===== config.mk =====
export PLATFORM = ihp-sg13g2
export DESIGN_NAME = fpu_issue_scoreboard
export DESIGN_NICKNAME = d
export VERILOG_FILES = /design/src/rtl/fpu_issue_scoreboard.sv
export SDC_FILE = /design/constraint.sdc
export NUM_CORES = 1
export LEC_CHECK = 0
export BUFFER_PORTS_ARGS = -buffer_cell sg13g2_buf_2
export CORE_MARGIN = 35
export CORE_UTILIZATION = 31
export DETAILED_ROUTE_END_ITERATION = 7
export GPL_ROUTABILITY_DRIVEN = 0
export PLACE_DENSITY_LB_ADDON = 0.25
export SLEW_MARGIN = 20
export SYNTH_ARGS = -nofsm -noshare
export SYNTH_HDL_FRONTEND = slang
export SYNTH_SLANG_ARGS = --single-unit

===== constraint.sdc =====
create_clock -name clk -period 2.5 [get_ports clk]
set_input_delay 0.125 -clock clk [delete_from_list [all_inputs] [get_ports clk]]
set_output_delay 0.125 -clock clk [all_outputs]
set_load 0.02 [all_outputs]

===== src/rtl/fpu_issue_scoreboard.sv =====
// FPU issue scoreboard: one-deep head register, RAW/WAW hazard and outstanding-limit gating.
// Optional macro FPU_SB_STATS_EN adds the saturating stall_cycles counter port.
module fpu_issue_scoreboard #(
  parameter int MAX_OUT = 4,
  parameter int CW      = 3
) (
  input  logic          clk,
  input  logic          rst_n,
  input  logic          in_valid,
  output logic          in_ready,
  input  logic [16:0]   in_inst,
  output logic          iss_valid,
  input  logic          iss_ready,
  output logic [4:0]    iss_rl,
  output logic [4:0]    iss_rr,
  output logic [4:0]    iss_rd,
  output logic [1:0]    iss_op,
  input  logic          wb_valid,
  input  logic [4:0]    wb_rd,
  output logic [31:0]   busy_vec,
  output logic [CW-1:0] outstanding,
  output logic          sb_err
`ifdef FPU_SB_STATS_EN
  ,
  output logic [15:0]   stall_cycles
`endif
);

  localparam logic [CW:0] MAX_L = MAX_OUT[CW:0];

  logic          head_vld_q, head_vld_d;
  logic [16:0]   head_q, head_d;
  logic [31:0]   busy_q, busy_d;
  logic [CW-1:0] out_q, out_d;
  logic          err_q, err_d;

  logic [31:0]   rel, eff_busy, set_vec;
  logic          wb_hit, hazard, room, issue, accept;
  logic [CW:0]   out_eff;

  assign rel      = wb_valid ? (32'd1 << wb_rd) : 32'd0;
  assign eff_busy = busy_q & ~rel;
  assign wb_hit   = wb_valid && busy_q[wb_rd];

  assign hazard  = eff_busy[head_q[16:12]] | eff_busy[head_q[11:7]] | eff_busy[head_q[6:2]];
  // A writeback retiring this cycle frees its slot for a same-cycle issue.
  assign out_eff = {1'b0, out_q} - {{CW{1'b0}}, wb_hit};
  assign room    = out_eff < MAX_L;

  assign iss_valid = head_vld_q && !hazard && room;
  assign issue     = iss_valid && iss_ready;
  assign in_ready  = !head_vld_q || issue;
  assign accept    = in_valid && in_ready;

  assign set_vec = issue ? (32'd1 << head_q[6:2]) : 32'd0;

  always_comb begin
    head_vld_d = head_vld_q;
    head_d     = head_q;
    if (accept) begin
      head_vld_d = 1'b1;
      head_d     = in_inst;
    end else if (issue) begin
      head_vld_d = 1'b0;
      head_d     = 17'd0;
    end

    busy_d = eff_busy | set_vec;

    out_d = out_q;
    if (issue && !wb_hit)      out_d = out_q + CW'(1);
    else if (!issue && wb_hit) out_d = out_q - CW'(1);

    err_d = err_q | (wb_valid && !busy_q[wb_rd]);
  end

  always_ff @(posedge clk or negedge rst_n) begin
    if (!rst_n) begin
      head_vld_q <= 1'b0;
      head_q     <= 17'd0;
      busy_q     <= 32'd0;
      out_q      <= '0;
      err_q      <= 1'b0;
    end else begin
      head_vld_q <= head_vld_d;
      head_q     <= head_d;
      busy_q     <= busy_d;
      out_q      <= out_d;
      err_q      <= err_d;
    end
  end

  assign iss_rl      = head_q[16:12];
  assign iss_rr      = head_q[11:7];
  assign iss_rd      = head_q[6:2];
  assign iss_op      = head_q[1:0];
  assign busy_vec    = busy_q;
  assign outstanding = out_q;
  assign sb_err      = err_q;

`ifdef FPU_SB_STATS_EN
  logic [15:0] stall_q;

  always_ff @(posedge clk or negedge rst_n) begin
    if (!rst_n) begin
      stall_q <= 16'd0;
    end else if (head_vld_q && !iss_valid && (stall_q != 16'hFFFF)) begin
      stall_q <= stall_q + 16'd1;
    end
  end

  assign stall_cycles = stall_q;
`endif

endmodule


# Word level (Yosys, flattened, before mapping)
# Index checks and enable logic that the tools add are counted.
# word_totals
elab_cells,53
output_inout_bits,55
inputBits,27
ff_bits,54
# classes
add_sub_neg,3
reduce_logical,16
n_lt_le_gt_ge,5
n_bitwise,6
shifts,2
n_mux,16
# ops
cell,n
32-bit two-way mux,2
1-bit by 5-bit << shifter with 32-bit output (first input constant),2
17-bit two-way mux,2
32-bit AND,1
32-bit NOT,1
32-bit OR,1
5-bit by 6-bit less-than comparator with 1-bit output (second input constant),4
1-bit binary-select mux with 5-bit select,4
1-bit logical AND,8
1-bit two-way mux,6
3-bit two-way mux,2
1-bit logical NOT,5
4-bit by 3-bit less-than comparator with 1-bit output (second input constant),1
2-bit nonzero test,2
3-bit by 1-bit subtractor with 4-bit output,1
3-bit by 1-bit adder with 3-bit output (second input constant),1
1-bit OR,3
3-bit by 1-bit subtractor with 3-bit output (second input constant),1
1-bit logical OR,1

# Depth between registers and ports, before layout
# Gate-level depths: netlist (run 1).
# depth
ltp_word,16
mapped_depth,15
ltp_nobuf,9

# Worst setup path before layout (run 1)
# OpenSTA, ideal clock, no wires.
# synth_path
kind,register -> register
from,register head_q[9]
to,register head_q[10]
stages_incl_launch_ff,14
slack_ps,704
setup_ps,119
path_buffers,5
required_time_ps,2381
synth_period_minus_slack_ps,1796
arrival_time_ps,1677
path_cell_list,dfrbpq_1 buf_2 buf_1 inv_1 nor2_1 a221oi_1 and3_1 nor4_1 nand4_1 buf_4 and2_1 buf_4 buf_8 a21o_1
# synth_between
elab_chain_len,11
word_cells_on_any_way,12
classes_between,mux (3); bitwise (2); reduce/logical (7)
# synth_lines
item,line,text
start: declaration,32,"logic [16:0] head_q, head_d;"
start signal: assignment,80,head_q <= 17'd0;
start signal: assignment,86,head_q <= head_d;
1-bit binary-select mux with 5-bit select *,45,assign hazard = eff_busy[head_q[16:12]] | eff_busy[head_q[11:7]] | eff_busy[head_q[6:2]];
1-bit two-way mux (not written as such) *,45,
1-bit OR * (2 in series),45,
1-bit logical NOT *,50,assign iss_valid = head_vld_q && !hazard && room;
1-bit logical AND * (2 in series),50,
1-bit logical AND *,51,assign issue = iss_valid && iss_ready;
1-bit logical OR,52,assign in_ready = !head_vld_q || issue;
1-bit logical AND,53,assign accept = in_valid && in_ready;
17-bit two-way mux / 2-bit nonzero test (equally long branches),-,
# Mark *: on every way between the ends. The rest lies on a longest branch, timed or not. The select of a mux whose other input is x is not followed.
# A chain may end at the register's enable or synchronous reset.

# Worst setup path after layout (run 1)
# layout_path
from,input wb_rd[1]
to,output in_ready
# layout_between
elab_chain_len,13
word_cells_on_any_way,22
classes_between,add/sub (1); order compare (1); shift (1); mux (9); bitwise (4); reduce/logical (6)
# layout_lines
item,line,text
start: declaration,19,"input logic [4:0] wb_rd,"
branches (longest 10 deep; another with 3-bit by 1-bit subtractor with 4-bit output),-,
1-bit logical AND *,50,
1-bit logical AND *,51,
1-bit logical OR *,52,
end: declaration,10,"output logic in_ready,"
# Every way passes the cells marked *. The select of a mux whose other input is x is not followed.

==> impl_metrics.csv, run 1 <==
group,metric,value,unit
logic_synthesis,syn_nets,560,
worst_hold_path,hold_class,"input port to async pin",
drt,routed_wl,23.47,mm
logic_synthesis,synthFlopType,"dfrbpq_1",
grt,grt_pass1_wl,34.52,mm
floorplanning,dieArea,0.05171,mm^2
worst_setup_path,worstSetupPathType,"input port to output port",
cts,clk_latency,0.18,ns
final_layout,diodes,0,
logic_synthesis,yosys_warnings,1,
grt,gr-usage-all-layers,5.953,%
timing,period_minus_slack,2.328,ns
drt,dr.pass1.iters,4,
pwr,power_density,433.3,mW/mm^2
timing,final.period_utilization,93.10,%
cts,cts_tree,"done",
worst_setup_path,critPathMaxFanout,7,
drt,ant_nets,0,
cts,cts-root-buf,"buf_8",
cts,cts.clk_slew.worst_paths,0.03,ns
final_layout,drive_gt1_share,16.59,%
worst_setup_path,reg2reg_slack,0.31,ns
drt,drc_errors,0,
floorplanning,rows,40,
worst_setup_path,reg2reg_depth,13,
logic_synthesis,syn_inst,533,
worst_setup_path,r2r-end,"head_q[12]$_DFFE_PN0P_",
logic_synthesis,synth_cell_types,31,
drt,dr_total_vias,4526,
timing,max_freq,429.6,MHz
timing,hold_violations,0,
timing,fanout_violations,0,
placed_design,preCtsSetupSlack,0.005966,ns
worst_setup_path,worstSetupEndpointType,"output port",
logic_synthesis,ys_seq_area_share,34.45,%
cts,numCtsBuffers,9,
grt,grt_overflow,0,
worst_setup_path,worst_ep_required_time,2.38,ns
grt,grt_pass1_vias,4601,
grt,grt_antenna_before_repair,0,
cts,clock_path_buffers,2,
worst_setup_path,r2r-start,"busy_vec[11]$_DFF_PN0_",
pwr,leakagePower,974.0,nW
drt,drt_iter0_drc,308,
final_layout,flow.area_growth_from_synthesis,12.28,%
logic_synthesis,ys_ff_latch,54,
pwr,ir_worst_vdd,5437,uV
floorplanning,die_x,227.4,um
logic_synthesis,syn-cell-area,0.007680,mm^2
floorplanning,core_region_area,0.02373,mm^2
timing,relSlewSlack,88.63,%
cts,clock-sinks,54,
floorplanning,io_pins,82,
timing,tns,0,ns
drt,via_per_inst,7.017,
timing,setup_violations,0,
flow_run,maxCapViolCount,0,
floorplanning,n_tap_cell,0,
placed_design,port_buffers,81,
drt,wire_per_inst,36.38,um
floorplanning,fp.dieH,227.4,um
logic_synthesis,avgSynthCellArea,14.41,um^2
run_status,status,"finished, final reports clean",
worst_setup_path,worstSetupStartpointType,"input port",
final_layout,layout.nets,672,
placed_design,hpwl,19.28,mm
grt,grt_max_degree,9,
timing,worst_pin_slew,0.2852,ns
cts,htree_levels,3,
worst_setup_path,arrival,2.20,ns
timing,rsz0062_at_grt,"false",
timing,clock_skew,0.004964,ns
timing,finalWorstSetupSlack,0.1724,ns
timing,timing.hold.ws,0.1358,ns
floorplanning,start_util,32.36,%
cts,hold_buffers,0,
timing,slew_violations,0,
-- layout by cell type, fill, tap and decap left out, types with 10 or more instances in the layout --
master    instances
buf_2            87
nand2_1          76
buf_1            61
dfrbpq_1         54
nand3_1          49
a21oi_1          42
o21ai_1          41
nor2b_1          24
and2_1           19
nand4_1          19
a21o_1           19
a221oi_1         18
inv_1            16
nand2b_1         15
nor2_1           15
mux4_1           12
a22oi_1          10
or2_1            10
mux2_1           10
buf_8            10
-- cell usage after synthesis (6+ instances only) --
cell type | count | area share (%)
nor2b_1 | 24 | 2.8
buf_8 | 9 | 2.8
or2_1 | 10 | 1.2
a21o_1 | 19 | 3.1
a21oi_1 | 43 | 5.1
a22oi_1 | 10 | 1.4
dfrbpq_1 | 54 | 34
nand2b_1 | 15 | 1.8
a221oi_1 | 18 | 3.4
buf_1 | 20 | 1.9
buf_2 | 17 | 2.0
mux2_1 | 10 | 2.4
inv_1 | 14 | 0.99
buf_4 | 6 | 1.1
or3_1 | 6 | 0.99
o21ai_1 | 41 | 4.8
nand2_1 | 76 | 7.2
nand4_1 | 19 | 2.7
and2_1 | 19 | 2.2
nand3_1 | 49 | 5.8
mux4_1 | 12 | 6.0
nor2_1 | 15 | 1.4
-- cell type report --
class / count / area [um^2]
multi-input cells: 413 / 4365
clock buffers: 9 / 212.3
fillers: 1583 / 15110
inverters: 14 / 76.20
clock inverters: 2 / 10.89
flip-flops and latches: 54 / 2645
repair buffers: 153 / 1314
-- how the worst max path moves through the flow --
stage,startpoint,end,cells past startpoint
floorplan,head_q[9]$_DFFE_PN0P_,head_q[10]$_DFFE_PN0P_,13
detailed placement,wb_rd[1],head_q[12]$_DFFE_PN0P_,14
CTS,wb_rd[1],in_ready,14
finish,wb_rd[1],in_ready,14
global route,busy_vec[11]$_DFF_PN0_,in_ready,13
global placement,wb_rd[1],head_q[9]$_DFFE_PN0P_,14
-- sequential cells by signal, summed over array words and instances (netlist names) --
register     flops
sb_err           1
busy_vec        32
outstanding      3
head_vld_q       1
head_q          17
-- kinds of logic (layout without fill, tap and decap cells) --
family,count (synthesis),count (layout),share of synthesized area [%]
xor+xnor,5,5,0.9450
flops,54,54,34.45
compound gates,131,131,17.88
mux,22,22,8.316
simple gates,255,255,29.63
buf+inv,66,178,8.789
-- stage by stage --
step                area (um^2)  total power [mW]  utilization [%]  cells
floorplan                  7680             2.654                -    533
global placement           8372             3.250            35.28    632
detailed placement         8372             3.248            35.28    632
CTS                        8595             3.738            36.22    643
global route               8624             3.938            36.34    645
finish                     8624             3.736            36.34    645
-- routing by layer --
layer	part of all wire (%)	wire, um	GRT usage (%)
Metal5	0.15	35	0
Metal3	50	11720	10.61
Metal2	46	10700	13.43
Metal4	4.3	1006	0.02491
-- critical path: stages --
cell and delay (ns):
buf_2 0.13, buf_2 0.16, and4_1 0.28, a21oi_2 0.13, a221oi_1 0.21, nor4_1 0.10
a221oi_1 0.23, and3_1 0.18, nand4_1 0.09, buf_1 0.14, buf_1 0.15, buf_1 0.11
nand2_1 0.06, buf_2 0.11
-- where the power goes --
group          total (mW)  switching, mW  internal (mW)
Clock               0.488          0.219          0.268
Combinational        1.52          0.872          0.643
Sequential           1.73          0.243           1.49
Total                3.74           1.33           2.40
-- what timing repair did --
item	in CTS	in global routing
gates resized for setup	0	3
setup buffers	0	2
setup endpoints to repair	0	1
(Power assumes the default switching activity.)
==> run 2: changes to the inputs <==
BUFFER_PORTS_ARGS = -buffer_cell sg13g2_buf_1   (was -buffer_cell sg13g2_buf_2)
==> impl_metrics.csv, run 2 (same netlist as run 1, synthesis figures left out) <==
group,metric,value,unit
run_status,status,"finished, final reports clean",
pwr,ir_worst_vdd,7532,uV
drt,drt_iter0_drc,244,
timing,clock_skew,0.008918,ns
final_layout,layout.nets,676,
pwr,p_sw_share,36.08,%
cts,clock-sinks,54,
timing,hold_violations,0,
final_layout,drive_gt1_share,3.390,%
timing,fanout_violations,0,
final_layout,diodes,0,
final_layout,largest_reg_flops,32,
floorplanning,rows,40,
cts,cts-root-buf,"buf_8",
floorplanning,io_pins,82,
pwr,intPower,2.353,mW
grt,grt_antenna_before_repair,0,
cts,hold_buffers,0,
drt,metal2_length,10.67,mm
drt,dr.pass1.iters,5,
timing,setup_violations,0,
cts,cts_resized,0,
drt,routed-wl-metal3,11.68,mm
pwr,p_sw,1.329,mW
floorplanning,n_tap_cell,0,
timing,relSlewSlack,87.45,%
worst_setup_path,critPathMaxFanout,8,
cts,clock_path_buffers,2,
worst_setup_path,worstSetupPathType,"input port to output port",
timing,final.period_utilization,91.35,%
final_layout,flow.area_growth_from_synthesis,10.65,%
floorplanning,core_region_area,0.02373,mm^2
worst_hold_path,hold_class,"input port to flip-flop",
timing,worst_pin_slew,0.3147,ns
timing,rsz0062_at_grt,"false",
grt,gr-usage-all-layers,5.996,%
cts,cts.clk_slew.worst_paths,0.03,ns
cts,cts_setup_buffers,0,
drt,drc_errors,0,
pwr,leakagePower,973.5,nW
timing,period_minus_slack,2.284,ns
timing,slew_violations,0,
final_layout,final_common_cell,"buf_1",
grt,grt_overflow,0,
final_layout,final_cell_mix,"buf_1 (149), nand2_1 (76), dfrbpq_1 (54)",
placed_design,preCtsSetupSlack,0.08885,ns
grt,grt_pass1_vias,4497,
grt,grt_pass1_wl,34.65,mm
cts,cts_tree,"done",
floorplanning,fp.dieH,227.4,um
drt,routed_wl,23.70,mm
drt,dr_total_vias,4475,
worst_setup_path,arrival,2.16,ns
drt,wire_per_inst,36.51,um
pwr,pwr-share-comb,39.7,%
worst_setup_path,worst_ep_required_time,2.38,ns
placed_design,hpwl,19.57,mm
drt,ant_nets,0,
final_layout,fin_area,0.008499,mm^2
flow_run,maxCapViolCount,0,
grt,grt_max_degree,9,
worst_setup_path,worstSetupStartpointType,"input port",
cts,clk_latency,0.18,ns
timing,tns,0,ns
floorplanning,dieArea,0.05171,mm^2
drt,wl_metal4,1.276,mm
placed_design,port_buffers,81,
floorplanning,start_util,32.36,%
worst_setup_path,worstSetupEndpointType,"output port",
cts,htree_levels,3,
drt,via_per_inst,6.895,
pwr,p_seq_share,47.1,%
cts,numCtsBuffers,9,
placed_design,post_dp_cell_area,0.008275,mm^2
timing,finalWorstSetupSlack,0.2162,ns
pwr,power_density,433.3,mW/mm^2
pwr,clockPowerShare,13.2,%
floorplanning,die_x,227.4,um
timing,max_freq,437.9,MHz
==> run 2: path summary, 6_finish.rpt <==
kind / cells past startpoint / startpoint / endpoint / slack (ns)
min in group asynchronous: 1 / rst_n / outstanding[1]$_DFFE_PN0P_ / 0.24
worst max register to register: 14 / head_q[14]$_DFFE_PN0P_ / head_q[3]$_DFFE_PN0P_ / 0.26
worst max-delay path: 14 / wb_rd[4] / in_ready / 0.22
worst min-delay path: 4 / in_inst[9] / head_q[9]$_DFFE_PN0P_ / 0.17
worst min register to register: 1 / sb_err$_DFF_PN0_ / sb_err$_DFF_PN0_ / 0.28
max in group asynchronous: 4 / rst_n / busy_vec[11]$_DFF_PN0_ / 1.58
==> run 2: per-layer routing <==
metal   share of wire (%)  track usage (%)  vias up
Metal5               0.28                0        -
Metal4                5.4           0.1329        8
Metal3                 49            10.69      197
Metal2                 45            13.41     2078
Metal1                  -                -     2192
==> run 2: cell type report <==
type	count	area (um^2)
fill	1598	15230
clock inverter	2	10.89
timing repair buffer	157	1194
sequential	54	2645
multi-input combinational	413	4360
inverter	14	76.20
clock buffer	9	212.3
==> run 2: stage by stage <==
stage	instances	power [mW]	utilization [%]	hold slack, ns
2_1_floorplan	533	2.654	-	0.2220
3_3_place_gp	638	3.208	34.87	0.2725
3_5_place_dp	638	3.209	34.87	0.2774
4_1_cts	649	3.708	35.81	0.1540
5_1_grt	649	3.902	35.81	0.1573
6_report	649	3.683	35.81	0.1699
==> run 2: power by group through the flow <==
stage | Clock (mW) | Sequential [mW] | Combinational [mW]
floorplan | 0 | 1.74 | 0.914
global placement | 0 | 1.75 | 1.46
detailed placement | 0 | 1.75 | 1.46
CTS | 0.504 | 1.74 | 1.47
global route | 0.535 | 1.77 | 1.60
finish | 0.487 | 1.73 | 1.46
==> run 2: worst max-delay path, cell delays in order <==
cell and delay [ns]:
buf_1 0.12, and2_1 0.20, buf_1 0.20, buf_1 0.12, nand3_1 0.12, nand2_1 0.12
mux4_1 0.20, a221oi_1 0.11, nor4_1 0.21, nand4_1 0.15, buf_1 0.15, buf_1 0.13
nand2_1 0.07, buf_1 0.13
==> run 3: changes to the inputs <==
CORE_ASPECT_RATIO = 2   (was unset)
GPL_TIMING_DRIVEN = 0   (was unset)
==> impl_metrics.csv, run 3 (same netlist as run 1, synthesis figures left out) <==
group,metric,value,unit
final_layout,final_cell_mix,"buf_1 (155), nand2_1 (74), dfrbpq_1 (52)",
drt,metal2_length,13.41,mm
worst_setup_path,arrival,2.45,ns
grt,grt_max_degree,9,
floorplanning,die_x,181.3,um
cts,cts_tree,"done",
worst_hold_path,hold_depth,4,
drt,dr.pass1.iters,5,
final_layout,final_common_cell,"buf_1",
timing,rsz0062_at_grt,"false",
final_layout,layout.nets,741,
final_layout,diodes,0,
final_layout,fin_area,0.009415,mm^2
drt,ant_nets,0,
grt,grt_antenna_before_repair,0,
pwr,ir_worst_vdd,5070,uV
final_layout,drive_gt1_share,13.17,%
floorplanning,dieArea,0.05305,mm^2
timing,max_freq,419.2,MHz
cts,htree_levels,3,
floorplanning,io_pins,82,
drt,drt_iter0_drc,572,
timing,setup_violations,0,
drt,via_per_inst,7.182,
run_status,status,"finished, final reports clean",
timing,timing.hold.ws,0.1595,ns
flow_run,maxCapViolCount,0,
grt,grt_overflow,0,
timing,clock_skew,0.005515,ns
timing,period_minus_slack,2.385,ns
cts,cts.clk_slew.worst_paths,0.03,ns
worst_setup_path,critPathMaxFanout,8,
worst_setup_path,cp_common_cell,"buf_1",
drt,routed-wl-metal3,10.60,mm
cts,clock_path_buffers,2,
drt,wl_metal4,3.815,mm
grt,gr-usage-all-layers,6.849,%
drt,drc_errors,0,
timing,hold_violations,0,
worst_setup_path,worst_ep_required_time,2.56,ns
cts,clock-sinks,54,
floorplanning,rows,58,
worst_setup_path,reg2reg_depth,16,
placed_design,hpwl,22.64,mm
worst_setup_path,max_stage_delay,0.15,ns
pwr,leakagePower,963.1,nW
placed_design,post_dp_cell_area,0.008580,mm^2
worst_setup_path,cp_slowest_cell,"nand3_1",
floorplanning,core_region_area,0.02431,mm^2
timing,slew_violations,0,
floorplanning,start_util,31.59,%
placed_design,port_buffers,77,
floorplanning,fp.dieH,292.6,um
floorplanning,n_tap_cell,0,
cts,clk_latency,0.18,ns
grt,grt_pass1_wl,39.10,mm
timing,relSlewSlack,88.45,%
timing,worst_pin_slew,0.2897,ns
final_layout,largest_reg_flops,32,
worst_setup_path,worstSetupEndpointType,"flip-flop",
worst_setup_path,worstSetupStartpointType,"input port",
drt,wire_per_inst,39.06,um
final_layout,flow.area_growth_from_synthesis,22.58,%
cts,numCtsBuffers,9,
pwr,power_density,418.9,mW/mm^2
timing,final.period_utilization,95.41,%
cts,cts-root-buf,"buf_8",
worst_setup_path,worstSetupPathType,"input port to flip-flop",
worst_hold_path,hold_class,"input port to flip-flop",
drt,dr_total_vias,5128,
grt,grt_pass1_vias,4728,
drt,routed_wl,27.89,mm
timing,fanout_violations,0,
==> run 3: cell count changes in the layout (fill, tap and decap cells not counted), sizes merged <==
cell,previous run,this run
buf,166,231
==> run 3: stage by stage <==
| stage | std cells | power (mW) | setup TNS [ns] | utilization, % | setup slack [ns] |
|---|---|---|---|---|---|
| after global placement | 610 | 3.224 | 0 | 33.89 | 0.1524 |
| final | 714 | 3.944 | 0 | 38.73 | 0.1148 |
| after detailed placement | 657 | 3.325 | -17.41 | 35.30 | -0.4399 |
| after floorplan | 533 | 2.654 | 0 | - | 0.7037 |
| after global routing | 714 | 4.134 | 0 | 38.73 | 0.005925 |
| after CTS | 701 | 3.876 | 0 | 37.58 | 0.0004530 |
==> run 3: path summary, 6_finish.rpt <==
path	startpoint	endpoint	slack, ns
max in group asynchronous	rst_n	head_q[6]$_DFFE_PN0P_	1.62
setup / recovery	wb_rd[4]	busy_vec[17]$_DFF_PN0_	0.11
hold / removal	in_inst[0]	head_q[0]$_DFFE_PN0P_	0.16
setup reg to reg	head_q[5]$_DFFE_PN0P_	head_q[14]$_DFFE_PN0P_	0.19
hold reg to reg	sb_err$_DFF_PN0_	sb_err$_DFF_PN0_	0.28
min in group asynchronous	rst_n	busy_vec[30]$_DFF_PN0_	0.40
==> run 3: routing by layer <==
layer | vias up | global-route usage, % | part of all wire [%]
Metal3 | 363 | 9.021 | 38
Metal5 | - | 0 | 0.25
Metal4 | 12 | 1.358 | 14
Metal1 | 2331 | - | -
Metal2 | 2422 | 18.23 | 48
==> run 3: report_power, final <==
part / switching [mW] / internal [mW]
Combinational: 1.04 / 0.722
Clock: 0.233 / 0.268
Sequential: 0.188 / 1.49
Total: 1.46 / 2.48
==> run 3: what timing repair did <==
action / in CTS / in global routing
pin swaps: 7 / 14
setup endpoints to repair: 50 / 11
resized for setup: 28 / 35
setup buffers: 34 / 17
hold endpoints to repair: 0 / 0
hold buffers: 0 / 0
==> run 3: worst max-delay path, delay by kind of cell <==
| family | cells | cell delay [ns] |
|---|---|---|
| compound gates | 1 | 0.04 |
| buf+inv | 29 | 1.97 |
| simple gates | 3 | 0.31 |
==> run 3: final cells by class <==
type / count / area (um^2)
Clock buffer: 9 / 212.3
Buffer: 51 / 622.3
Clock inverter: 2 / 10.89
Timing Repair Buffer: 171 / 1433
Multi-Input combinational cell: 413 / 4405
Inverter: 14 / 81.65
Fill cell: 1621 / 14890
Sequential cell: 54 / 2649
